`config.mk`:
```
export PLATFORM = ihp-sg13g2
export DESIGN_NAME = handshake_responder
export DESIGN_NICKNAME = d
export VERILOG_FILES = /design/src/rtl/handshake_responder.sv
export SDC_FILE = /design/constraint.sdc
export NUM_CORES = 1
export LEC_CHECK = 0
export BUFFER_PORTS_ARGS = -buffer_cell sg13g2_buf_2
export CAP_MARGIN = 20
export CORE_UTILIZATION = 55
export DETAILED_ROUTE_END_ITERATION = 16
export PLACE_DENSITY_LB_ADDON = 0.12
export REMOVE_ABC_BUFFERS = 1
export SYNTH_ARGS = -nofsm -noshare
export SYNTH_HDL_FRONTEND = slang
export SYNTH_SLANG_ARGS = --single-unit
```
`constraint.sdc`:
```
create_clock -name clk -period 1.2 [get_ports clk]
set_input_delay 0.12 -clock clk [delete_from_list [all_inputs] [get_ports clk]]
set_output_delay 0.12 -clock clk [all_outputs]
set_load 0.03 [all_outputs]
```
`src/rtl/handshake_responder.sv`:
```
// handshake_responder
//   Responder side of a four-phase req/ack handshake. A rising edge on req starts a
//   fixed ACK_DELAY-cycle wait. After the wait, ack and enable assert and the response
//   word is captured onto data. ack drops when req is withdrawn. Completed handshakes
//   and early withdrawals are counted for debug readout.
//
// Ports
//   clk          in   single clock; all state changes on its rising edge
//   rst          in   synchronous, active-high reset
//   req          in   request level from the initiator
//   rsp_data     in   response word, captured on the edge that raises ack
//   ack          out  acknowledge (registered)
//   enable       out  data-qualify strobe; always equal to ack
//   data         out  captured response word; held between handshakes
//   busy         out  high while a handshake is pending or acknowledged
//   hs_count     out  completed handshakes, wraps modulo 2^CNT_W
//   abort_count  out  requests withdrawn before ack, saturates at 255

module handshake_responder #(
  parameter int unsigned ACK_DELAY = 2,  // legal range 2..15
  parameter int unsigned DATA_W    = 8,
  parameter int unsigned CNT_W     = 16
) (
  input  logic              clk,
  input  logic              rst,
  input  logic              req,
  input  logic [DATA_W-1:0] rsp_data,
  output logic              ack,
  output logic              enable,
  output logic [DATA_W-1:0] data,
  output logic              busy,
  output logic [CNT_W-1:0]  hs_count,
  output logic [7:0]        abort_count
);

  typedef enum logic [1:0] {StIdle, StWait, StAck} state_e;

  // One wait cycle is spent in IDLE->WAIT and one in WAIT->ACK, hence the -2.
  localparam logic [3:0] CntInit = 4'(ACK_DELAY - 2);

  state_e            state_q, state_d;
  logic              req_q;
  logic [3:0]        cnt_q, cnt_d;
  logic              ack_q, ack_d;
  logic [DATA_W-1:0] data_q, data_d;
  logic [CNT_W-1:0]  hs_q, hs_d;
  logic [7:0]        abort_q, abort_d;
  logic              rise;

  assign rise = req & ~req_q;

  // State register
  always_ff @(posedge clk) begin
    if (rst) begin
      state_q <= StIdle;
      req_q   <= 1'b0;
      cnt_q   <= 4'd0;
      ack_q   <= 1'b0;
      data_q  <= '0;
      hs_q    <= '0;
      abort_q <= 8'd0;
    end else begin
      state_q <= state_d;
      req_q   <= req;
      cnt_q   <= cnt_d;
      ack_q   <= ack_d;
      data_q  <= data_d;
      hs_q    <= hs_d;
      abort_q <= abort_d;
    end
  end

  // Next-state logic
  always_comb begin
    state_d = state_q;
    cnt_d   = cnt_q;
    unique case (state_q)
      StIdle: begin
        if (rise) begin
          state_d = StWait;
          cnt_d   = CntInit;
        end
      end
      StWait: begin
        // Withdrawal wins over an expiring count.
        if (!req) begin
          state_d = StIdle;
        end else if (cnt_q == 4'd0) begin
          state_d = StAck;
        end else begin
          cnt_d = cnt_q - 4'd1;
        end
      end
      StAck: begin
        if (!req) begin
          state_d = StIdle;
        end
      end
      default: state_d = StIdle;
    endcase
  end

  // Output / datapath logic
  always_comb begin
    ack_d   = ack_q;
    data_d  = data_q;
    hs_d    = hs_q;
    abort_d = abort_q;
    busy    = (state_q != StIdle);
    unique case (state_q)
      StIdle: ack_d = 1'b0;
      StWait: begin
        if (!req) begin
          ack_d = 1'b0;
          if (abort_q != 8'hFF) begin
            abort_d = abort_q + 8'd1;
          end
        end else if (cnt_q == 4'd0) begin
          ack_d  = 1'b1;
          data_d = rsp_data;
        end
      end
      StAck: begin
        if (!req) begin
          ack_d = 1'b0;
          hs_d  = hs_q + CNT_W'(1);
        end
      end
      default: ack_d = 1'b0;
    endcase
  end

  assign ack         = ack_q;
  assign enable      = ack_q;
  assign data        = data_q;
  assign hs_count    = hs_q;
  assign abort_count = abort_q;

endmodule

```
# After elaboration in Yosys (flattened, before gate mapping)
# Cells that the tools add are included.
[word_totals]
regBits = 40
elab_cells = 44
inputBits = 11
out_inout_bits = 35
[classes]
reduce_logical = 10
eq_ne = 8
add_sub_neg = 3
n_mux = 13
bitwise = 3
[ops]
columns = ["cell", "count"]
rows = [
  ["16-bit by 1-bit adder with 16-bit output, second input constant", 1],
  ["4-bit 2-to-1 mux", 3],
  ["3-bit AND reduction", 3],
  ["8-bit by 1-bit adder with 8-bit output, second input constant", 1],
  ["2-bit 2-to-1 mux", 4],
  ["2-bit inequality test, second input constant", 4],
  ["8-bit inequality test, second input constant", 1],
  ["4-bit one-hot mux with 2 select lines", 1],
  ["2-bit one-hot mux with 3 select lines", 1],
  ["4-bit zero test", 1],
  ["2-bit AND reduction", 2],
  ["4-bit AND reduction", 1],
  ["2-bit nonzero test", 2],
  ["4-bit by 1-bit subtractor with 4-bit output, second input constant", 1],
  ["1-bit 2-to-1 mux", 3],
  ["3-bit inequality test, second input constant", 1],
  ["2-bit by 1-bit equality test with 1-bit output, second input constant", 1],
  ["2-bit equality test, second input constant", 1],
  ["2-bit zero test", 1],
  ["1-bit NOT", 2],
  ["1-bit one-hot mux with 2 select lines", 1],
  ["1-bit AND", 1],
]

# Depth between registers and ports, before layout
# Gate-level depths: netlist (run 1).
[logic_depth]
ltp_word = 4
mapped_depth = 7
ltp_nobuf = 4

# Least setup slack after synthesis (run 1)
# Ideal clock, no wire load.
[synth_timing]
path_type = "flip-flop to flip-flop"
from = "register hs_q[10], in the netlist hs_count[10]"
to = "register hs_q[15], in the netlist hs_count[15]"
path_slack_ns = 0.105
period_less_slack_ns = 1.095
path_buffers = 0
arrival_time_ns = 0.974
t_required_ns = 1.078
stages_incl_launch_ff = 5
setup_ns = 0.122
path_cell_list = "dfrbpq_1 > and4_1 > nand4_1 > nor3_1 > mux2_1"
[synth_between]
elab_chain_cells = 1
[synth_rtl]
columns = ["item", "line", "source"]
rows = [
  ["start, declared", "46", "logic [CNT_W-1:0] hs_q, hs_d;"],
  ["start signal, assigned", "68", "hs_q <= hs_d;"],
  ["16-bit by 1-bit adder with 16-bit output", "126", "hs_d = hs_q + CNT_W'(1);"],
]
# Every way passes these cells.
# A chain may end at the register's enable or synchronous reset.

# Final worst setup path (run 1)
# Same ends and word-level chain as after synthesis.

==> results.sh, run 1 <==
export IMPL_status="finished, final reports clean"
export IMPL_wl_um=6280
export IMPL_antenna_left=0
export IMPL_syn_to_final_growth_pct=21.6
export IMPL_path_max_fanout=5
export IMPL_fin_skew_ns=0.00334
export IMPL_p_per_area_nw_per_um2=561
export IMPL_worstMarginPinSlew_ns=0.285
export IMPL_finalSetupViolCount=0
export IMPL_criticalPathCategory="reg -> reg"
export IMPL_grt_pass1_wl_um=10500
export IMPL_power_frac_clock_pct=21.8
export IMPL_n_fill_cell=342
export IMPL_p_int_mw=2.16
export IMPL_fin_util_pct=69.6
export IMPL_drtIter0Drc=70
export IMPL_layout_commonest_cell="buf_2"
export IMPL_critPathRequiredTime_ns=1.30
export IMPL_synth_distinct_cells=33
export IMPL_portBuffers=45
export IMPL_cts_tree="built"
export IMPL_peakVddDrop_mv=3.69
export IMPL_grt_ovfl_total=0
export IMPL_synth_largest_area_cell="dfrbpq_1"
export IMPL_cts_path_max_buffers=2
export IMPL_yosys_top_cells_area="dfrbpq_1 53%, a21oi_1 5.3%, nor2_1 4.3%"
export IMPL_clkSlewWorstSetupHoldPaths_ns=0.04
export IMPL_slew_viol_final=0
export IMPL_fp_dieW_um=117
export IMPL_hold_start="rsp_data[5]"
export IMPL_place_congestion=0.475
export IMPL_relSlewSlack_pct=88.6
export IMPL_ctsHoldBuffers=0
export IMPL_dp_hpwl_um=4960
export IMPL_syn_avg_cell_area_um2=17.0
export IMPL_yosys_warnings=1
export IMPL_die_area_um2=13800
export IMPL_drv_cap=0
export IMPL_slowest_delay_ns=0.24
export IMPL_core_area_um2=6520
export IMPL_io_pins=46
export IMPL_combPwrFrac_pct=5.8
export IMPL_yosys_area_top_type_share_pct=52.5
export IMPL_fin_crit_sh_pct=93.6
export IMPL_seq_power_share_pct=72.4
export IMPL_cp_cell_sequence="and4_1, nand4_1, nor3_1, mux2_1"
export IMPL_cts_buffers=9
export IMPL_yosysSeqAreaShare_pct=52.5
export IMPL_fmax_mhz=890
export IMPL_rrSetupSlack_ns=0.08
export IMPL_insertedDiodeCount=0
export IMPL_crit_start="hs_count[10]$_SDFFE_PP0P_"
export IMPL_totalNegativeSetupSlack_ns=0
export IMPL_drv_fanout=0
export IMPL_p_total_mw=2.54
export IMPL_num_vias=1664
export IMPL_drive_gt1_share_pct=19.9
export IMPL_htree_levels=3
export IMPL_clock_root_buffer="buf_4"
export IMPL_die_y_um=117
export IMPL_leakagePower_nw=138
export IMPL_viasPerCell=5.27
export IMPL_mostFrequentLayoutCells="47 x buf_2, 40 x tiehi, 39 x dfrbpq_1"
export IMPL_antenna_found_initial=0
export IMPL_layout_min_cycle_time_ns=1.12
export IMPL_synth_seq_cells=40
export IMPL_syn_cell_area_um2=3730
export IMPL_clock_latency_ns=0.22
export IMPL_grt_pass1_vias=1781
export IMPL_end_kind="register"
export IMPL_initial_core_util_pct=57.3
export IMPL_startpoint_type="register"
export IMPL_min_path_type="in -> reg"
export IMPL_grtUsageTotal_pct=6.65
export IMPL_critPathArrivalTime_ns=1.23
export IMPL_rsz0062_at_grt="false"
export IMPL_cts_sinks=40
export IMPL_wire_per_inst_um=19.9
export IMPL_critPathSlowestCell="nand4_1"
export IMPL_grt_max_degree=9
export IMPL_dr_pass1_iters=4
export IMPL_post_route_drc_count=0
export IMPL_synthCells=220
export IMPL_fin_nets=329
export IMPL_switching_share_pct=15.0
export IMPL_hold_viol_final=0
export IMPL_tapCellCount=0
export IMPL_rows=21
export IMPL_r2r_start="hs_count[10]$_SDFFE_PP0P_"
export IMPL_power_switching_mw=0.382
==> sequential cells by signal, indices dropped and copies added (netlist names) <==
register and flops:
hs_count 16, abort_count 8, data 8, state_q 2, cnt_q 4, ack 1
req_q 1
==> Yosys cell counts <==
library cell,number
dfrbpq_1,40
tiehi,1
mux2_1,5
buf_8,2
nor4_1,3
nand3_1,4
and2_1,5
inv_1,9
or2_2,1
nand4_1,6
and4_1,1
a21o_1,2
xnor2_1,4
xor2_1,3
buf_4,1
or4_1,2
nor2_1,22
buf_1,6
nor2b_1,10
nand2b_2,1
nor4_2,2
nand2_1,15
or2_1,1
nand3b_1,1
and3_1,3
or3_1,10
nor3_2,1
nor3_1,7
a21oi_1,22
nor2b_2,1
nand2b_1,13
o21ai_1,14
buf_2,2
==> final timing paths <==
kind	to	cells past startpoint
max reg2reg	hs_count[15]$_SDFFE_PP0P_	4
max	hs_count[15]$_SDFFE_PP0P_	4
min	data[5]$_SDFFE_PP0P_	3
min reg2reg	data[6]$_SDFFE_PP0P_	2
==> cell families after synthesis <==
family,Yosys count,synth area share (%)
AND/OR/NAND/NOR,109,28.1
buffers and inverters,20,4.62
other,1,0.194
XOR/XNOR,7,2.72
AO/OA/AOI/OAI,38,9.43
multiplexers,5,2.43
flip-flops,40,52.5
==> power groups by stage <==
stage	Sequential, mW	Clock (mW)	Combinational, mW
after CTS	1.84	0.577	0.145
after global placement	1.86	0	0.144
after floorplan	1.87	0	0.0744
final	1.84	0.556	0.147
after global routing	1.84	0.634	0.166
after detailed placement	1.86	0	0.145
==> layer usage <==
layer	share of wire, %	vias up	track usage (%)	wire length [um]
Metal3	42	18	9.78	2630
Metal4	2.0	0	0.0344	128
Metal5	0	-	0	0
Metal1	-	932	-	-
Metal2	56	714	17.8	3520
==> timing repair <==
action / CTS / global route
setup endpoints to repair: 0 / 2
setup buffers: 0 / 0
resized for setup: 0 / 1
==> critical path: cells and delay by family, from the launching register on <==
family / cells / cell delay, ns
muxes: 1 / 0.18
and+or+nand+nor: 3 / 0.61
DFF: 1 / 0.22
==> final cells by class <==
class	count	area (um^2)	share of cell area [%]
clock buffer	9	131	2.88
inverter	9	49.0	1.08
multi-input combinational	159	1590	35.1
sequential	40	1960	43.2
tie	40	290	6.40
timing repair buffer	59	513	11.3
==> stage by stage <==
step | instances | area [um^2] | setup slack (ns) | hold WS [ns]
floorplan | 248 | 3890 | 0.105 | 0.173
global placement | 307 | 4410 | 0.103 | 0.290
detailed placement | 307 | 4410 | 0.0943 | 0.296
CTS | 316 | 4540 | 0.0753 | 0.0605
global route | 316 | 4540 | 0.00475 | 0.0556
finish | 316 | 4540 | 0.0763 | 0.0722
Power figures use the tool's default switching activity.
==> inputs of run 2 (changes only) <==
--- a/config.mk
+++ b/config.mk
@@ -5,10 +5,9 @@
 export SDC_FILE = /design/constraint.sdc
 export NUM_CORES = 1
 export LEC_CHECK = 0
-export BUFFER_PORTS_ARGS = -buffer_cell sg13g2_buf_2
-export CAP_MARGIN = 20
-export CORE_UTILIZATION = 55
+export CORE_UTILIZATION = 61
 export DETAILED_ROUTE_END_ITERATION = 16
+export DONT_BUFFER_PORTS = 1
 export PLACE_DENSITY_LB_ADDON = 0.12
 export REMOVE_ABC_BUFFERS = 1
 export SYNTH_ARGS = -nofsm -noshare
==> results.sh, run 2 (synthesis results as in run 1) <==
export IMPL_drv_fanout=0
export IMPL_tapCellCount=0
export IMPL_p_per_area_nw_per_um2=582
export IMPL_clock_root_buffer="buf_4"
export IMPL_hold_start="rsp_data[4]"
export IMPL_die_area_um2=12800
export IMPL_end_kind="register"
export IMPL_critPathArrivalTime_ns=1.20
export IMPL_rsz0062_at_grt="false"
export IMPL_cts_resized=0
export IMPL_cts_tree="built"
export IMPL_clock_latency_ns=0.22
export IMPL_worstMarginPinSlew_ns=0.262
export IMPL_register_area_um2=1960
export IMPL_finalSetupViolCount=0
export IMPL_grt_ovfl_total=0
export IMPL_startpoint_type="register"
export IMPL_rrSetupSlack_ns=0.08
export IMPL_fin_skew_ns=0.00540
export IMPL_r2r_cells=5
export IMPL_wl_um=6310
export IMPL_clkSlewWorstSetupHoldPaths_ns=0.04
export IMPL_antenna_left=0
export IMPL_syn_to_final_growth_pct=16.4
export IMPL_viasPerCell=5.48
export IMPL_drtIter0Drc=132
export IMPL_critPathRequiredTime_ns=1.29
export IMPL_drive_gt1_share_pct=5.08
export IMPL_largest_reg_flops=16
export IMPL_r2r_end="hs_count[13]$_SDFFE_PP0P_"
export IMPL_place_congestion=0.468
export IMPL_holdPathEnd="data[4]$_SDFFE_PP0P_"
export IMPL_fp_dieW_um=113
export IMPL_r2r_start="state_q[1]$_SDFFE_PP0P_"
export IMPL_grt_pass1_vias=1600
export IMPL_insertedDiodeCount=0
export IMPL_criticalPathCategory="reg -> reg"
export IMPL_multiInputGateArea_um2=1590
export IMPL_hold_viol_final=0
export IMPL_cts_buffers=9
export IMPL_fin_crit_sh_pct=93.1
export IMPL_post_route_drc_count=0
export IMPL_core_area_um2=5880
export IMPL_dr_pass1_iters=4
export IMPL_wire_per_inst_um=21.4
export IMPL_n_fill_cell=281
export IMPL_rows=20
export IMPL_slew_viol_final=0
export IMPL_fmax_mhz=895
export IMPL_htree_levels=3
export IMPL_io_pins=46
export IMPL_antenna_found_initial=0
export IMPL_peakVddDrop_mv=6.44
export IMPL_relSlewSlack_pct=89.5
export IMPL_status="finished, final reports clean"
export IMPL_totalNegativeSetupSlack_ns=0
export IMPL_drv_cap=0
export IMPL_num_vias=1617
export IMPL_mostFrequentLayoutCells="40 x dfrbpq_1, 40 x tiehi, 33 x buf_1"
export IMPL_initial_core_util_pct=63.5
export IMPL_grt_max_degree=28
export IMPL_leakagePower_nw=114
export IMPL_hold_ws_ns=0.0168
export IMPL_dp_hpwl_um=4640
export IMPL_fin_nets=308
export IMPL_layout_min_cycle_time_ns=1.12
export IMPL_hold_depth=2
export IMPL_path_max_fanout=8
export IMPL_cts_sinks=40
export IMPL_portBuffers=0
export IMPL_grtUsageTotal_pct=6.88
export IMPL_die_y_um=113
export IMPL_grt_pass1_wl_um=9660
export IMPL_min_path_type="in -> reg"
export IMPL_cts_path_max_buffers=2
## run 2: changes by cell type in the layout (fill, tap and decap cells not counted)
cell | previous run | this run
buf_2 | 47 | 0
buf_1 | 12 | 33
dfrbpq_1 | 39 | 40
dlygate4sd3_1 | 0 | 5
dfrbpq_2 | 1 | 0
## run 2: how the worst max path moves through the flow
| stage | start | end | cells after the start |
|---|---|---|---|
| 3_3_place_gp | state_q[0]$_SDFFE_PP0P_ | abort_count[4]$_SDFFE_PP0P_ | 4 |
| 2_1_floorplan | hs_count[10]$_SDFFE_PP0P_ | hs_count[15]$_SDFFE_PP0P_ | 4 |
| 3_5_place_dp | state_q[1]$_SDFFE_PP0P_ | hs_count[7]$_SDFFE_PP0P_ | 5 |
| 4_1_cts | state_q[1]$_SDFFE_PP0P_ | hs_count[7]$_SDFFE_PP0P_ | 5 |
| 6_report | state_q[1]$_SDFFE_PP0P_ | hs_count[13]$_SDFFE_PP0P_ | 5 |
| 5_1_grt | hs_count[4]$_SDFFE_PP0P_ | hs_count[7]$_SDFFE_PP0P_ | 5 |
## run 2: worst max-delay path, cell delays in order (launching register included)
cell	delay (ns)
dfrbpq_1	0.26
nand2b_2	0.10
or3_1	0.23
buf_1	0.15
or3_1	0.16
a21oi_1	0.08
## run 2: power breakdown
part | internal [mW] | switching [mW]
registers | 1.83 | 0.0192
clock network | 0.275 | 0.280
logic | 0.0505 | 0.0733
## run 2: repair_timing
| action | in CTS | in global routing |
|---|---|---|
| setup buffers | 0 | 0 |
| hold buffers | 1 | 4 |
| endpoints found under the setup margin | 0 | 1 |
| endpoints found under the hold margin | 27 | 4 |
## run 2: routing by layer
metal / up-vias / GRT usage, % / routed length (um) / part of all wire, %
Metal5: - / 0 / 0 / 0
Metal4: 0 / 0 / 43 / 0.68
Metal3: 16 / 10.7 / 2740 / 43
Metal2: 704 / 17.6 / 3530 / 56
Metal1: 897 / - / - / -
## run 2: layout make-up
| type | instances | area share (%) |
|---|---|---|
| Tie cell | 40 | 6.68 |
| Inverter | 9 | 1.13 |
| Sequential cell | 40 | 45.1 |
| Multi-Input combinational cell | 159 | 36.7 |
| Clock buffer | 9 | 3.01 |
| Timing Repair Buffer | 38 | 7.39 |
## run 2: stage by stage
step           utilization [%]  worst slack, ns  std cells  instance area [um^2]  power, mW
2_1_floorplan                -            0.105        248                  3890       1.95
3_3_place_gp              69.7            0.131        276                  4100       1.97
3_5_place_dp              69.7           0.0856        276                  4100       1.97
4_1_cts                   72.2           0.0428        286                  4240       2.53
5_1_grt                   73.9          0.00433        295                  4340       2.61
6_report                  73.9           0.0824        295                  4340       2.53
==> inputs of run 3 (changes only) <==
--- a/config.mk
+++ b/config.mk
@@ -5,11 +5,13 @@
 export SDC_FILE = /design/constraint.sdc
 export NUM_CORES = 1
 export LEC_CHECK = 0
-export CORE_UTILIZATION = 61
+export CORE_UTILIZATION = 50
 export DETAILED_ROUTE_END_ITERATION = 16
 export DONT_BUFFER_PORTS = 1
 export PLACE_DENSITY_LB_ADDON = 0.12
 export REMOVE_ABC_BUFFERS = 1
+export SETUP_SLACK_MARGIN = 0.2
+export SKIP_LAST_GASP = 1
 export SYNTH_ARGS = -nofsm -noshare
 export SYNTH_HDL_FRONTEND = slang
 export SYNTH_SLANG_ARGS = --single-unit
==> results.sh, run 3 (synthesis results as in run 1) <==
export IMPL_htree_levels=3
export IMPL_worstMarginPinSlew_ns=0.258
export IMPL_r2r_cells=4
export IMPL_cts_path_max_buffers=2
export IMPL_n_fill_cell=375
export IMPL_dr_pass1_iters=4
export IMPL_antenna_found_initial=0
export IMPL_wl_metal3_um=2650
export IMPL_min_path_type="in -> reg"
export IMPL_clkSlewWorstSetupHoldPaths_ns=0.04
export IMPL_relSlewSlack_pct=89.7
export IMPL_status="finished, violations left"
export IMPL_hold_viol_final=27
export IMPL_power_switching_mw=0.366
export IMPL_mostFrequentLayoutCells="40 x tiehi, 35 x dfrbpq_1, 29 x buf_1"
export IMPL_end_kind="register"
export IMPL_rrSetupSlack_ns=0.20
export IMPL_num_vias=1557
export IMPL_leakagePower_nw=186
export IMPL_peakVddDrop_mv=3.41
export IMPL_slowest_delay_ns=0.23
export IMPL_core_area_um2=7150
export IMPL_syn_to_final_growth_pct=19.3
export IMPL_layout_commonest_cell="tiehi"
export IMPL_placed_area_um2=4100
export IMPL_path_max_fanout=3
export IMPL_seq_power_share_pct=73.5
export IMPL_layout_min_cycle_time_ns=0.998
export IMPL_place_congestion=0.467
export IMPL_holdPathEnd="cnt_q[0]$_SDFFE_PP0P_"
export IMPL_cts_sinks=40
export IMPL_power_frac_clock_pct=22.1
export IMPL_drv_cap=0
export IMPL_critPathRequiredTime_ns=1.31
export IMPL_cp_cell_sequence="nand4_1, or3_1, nor3_1, mux2_1"
export IMPL_grt_max_degree=42
export IMPL_hold_start="rst"
export IMPL_post_route_drc_count=0
export IMPL_grtUsageTotal_pct=6.15
export IMPL_io_pins=46
export IMPL_portBuffers=0
export IMPL_critPathSlowestCell="or3_1"
export IMPL_cts_tree="built"
export IMPL_totalNegativeSetupSlack_ns=0
export IMPL_critPathArrivalTime_ns=1.10
export IMPL_fin_nets=310
export IMPL_drive_gt1_share_pct=14.1
export IMPL_hold_ws_ns=-0.0473
export IMPL_p_total_mw=2.52
export IMPL_drtIter0Drc=66
export IMPL_p_int_mw=2.15
export IMPL_dp_hpwl_um=4520
export IMPL_combPwrFrac_pct=4.5
export IMPL_wl_um=6220
export IMPL_drv_fanout=0
export IMPL_violations="negative hold slack"
export IMPL_fin_area_um2=4450
export IMPL_rsz0062_at_grt="true"
export IMPL_fin_util_pct=62.3
export IMPL_hold_depth=1
export IMPL_startpoint_type="register"
export IMPL_tapCellCount=0
export IMPL_switching_share_pct=14.5
export IMPL_r2r_end="hs_count[14]$_SDFFE_PP0P_"
export IMPL_initial_core_util_pct=52.2
export IMPL_fp_dieW_um=121
export IMPL_cts_buffers=9
export IMPL_p_per_area_nw_per_um2=566
export IMPL_clock_latency_ns=0.22
export IMPL_viasPerCell=5.24
export IMPL_finalSetupViolCount=0
export IMPL_slew_viol_final=0
export IMPL_wl_metal2_um=3510
export IMPL_rows=22
export IMPL_grt_pass1_vias=1632
export IMPL_r2r_start="hs_count[4]$_SDFFE_PP0P_"
export IMPL_wire_per_inst_um=21.0
export IMPL_insertedDiodeCount=0
export IMPL_die_area_um2=14700
export IMPL_antenna_left=0
export IMPL_criticalPathCategory="reg -> reg"
export IMPL_clock_root_buffer="buf_4"
export IMPL_fin_skew_ns=0.00436
export IMPL_dr_wl_metal4_um=67
export IMPL_die_y_um=121
export IMPL_grt_pass1_wl_um=9960
export IMPL_fin_crit_sh_pct=83.1
export IMPL_largest_reg_flops=16
export IMPL_fmax_mhz=1000
export IMPL_grt_ovfl_total=0
[run 3: per-stage QoR]
stage / setup slack, ns / cells
after CTS: 0.198 / 291
after detailed placement: 0.0943 / 277
after floorplan: 0.105 / 248
final: 0.202 / 297
after global routing: 0.129 / 297
after global placement: 0.134 / 277
[run 3: timing repair]
action / 4_1_cts / 5_1_grt
endpoints found under the hold margin: 27 / 28
resized for setup: 12 / 19
setup endpoints to repair: 22 / 26
gates cloned: 0 / 0
pin swaps: 10 / 9
setup buffers: 5 / 6
[run 3: worst max-delay path by stage]
stage | from | end | slack, ns
after global placement | state_q[0]$_SDFFE_PP0P_ | abort_count[4]$_SDFFE_PP0P_ | 0.13
after CTS | state_q[0]$_SDFFE_PP0P_ | abort_count[4]$_SDFFE_PP0P_ | 0.20
final | hs_count[4]$_SDFFE_PP0P_ | hs_count[14]$_SDFFE_PP0P_ | 0.20
after detailed placement | state_q[0]$_SDFFE_PP0P_ | abort_count[6]$_SDFFE_PP0P_ | 0.09
after global routing | hs_count[1]$_SDFFE_PP0P_ | hs_count[15]$_SDFFE_PP0P_ | 0.13
after floorplan | hs_count[10]$_SDFFE_PP0P_ | hs_count[15]$_SDFFE_PP0P_ | 0.10
[run 3: worst max-delay path: cells and delay by family, from the launching register on]
kind             cells  cell delay (ns)
muxes                1             0.19
and+or+nand+nor      3             0.51
DFF                  1             0.18
[run 3: power groups by stage]
stage          Clock [mW]  Sequential, mW  Combinational (mW)
6_report            0.556            1.85               0.112
3_3_place_gp            0            1.87              0.0975
4_1_cts             0.576            1.85               0.103
3_5_place_dp            0            1.87              0.0988
2_1_floorplan           0            1.87              0.0744
5_1_grt             0.625            1.85               0.126
[run 3: cell type report]
| cell class | instances | area [um^2] | share of cell area [%] |
|---|---|---|---|
| sequential | 40 | 1970 | 44.2 |
| multi-input combinational | 159 | 1660 | 37.2 |
| timing repair buffer | 40 | 356 | 7.99 |
| tie | 40 | 290 | 6.52 |
| clock buffer | 9 | 131 | 2.93 |
| inverter | 9 | 49.0 | 1.10 |
[run 3: layer usage]
| metal | up-vias | part of all wire, % | track usage (%) |
|---|---|---|---|
| Metal5 | - | 0 | 0 |
| Metal4 | 0 | 1.1 | 0 |
| Metal3 | 9 | 43 | 9.68 |
| Metal2 | 646 | 56 | 15.6 |
| Metal1 | 902 | - | - |
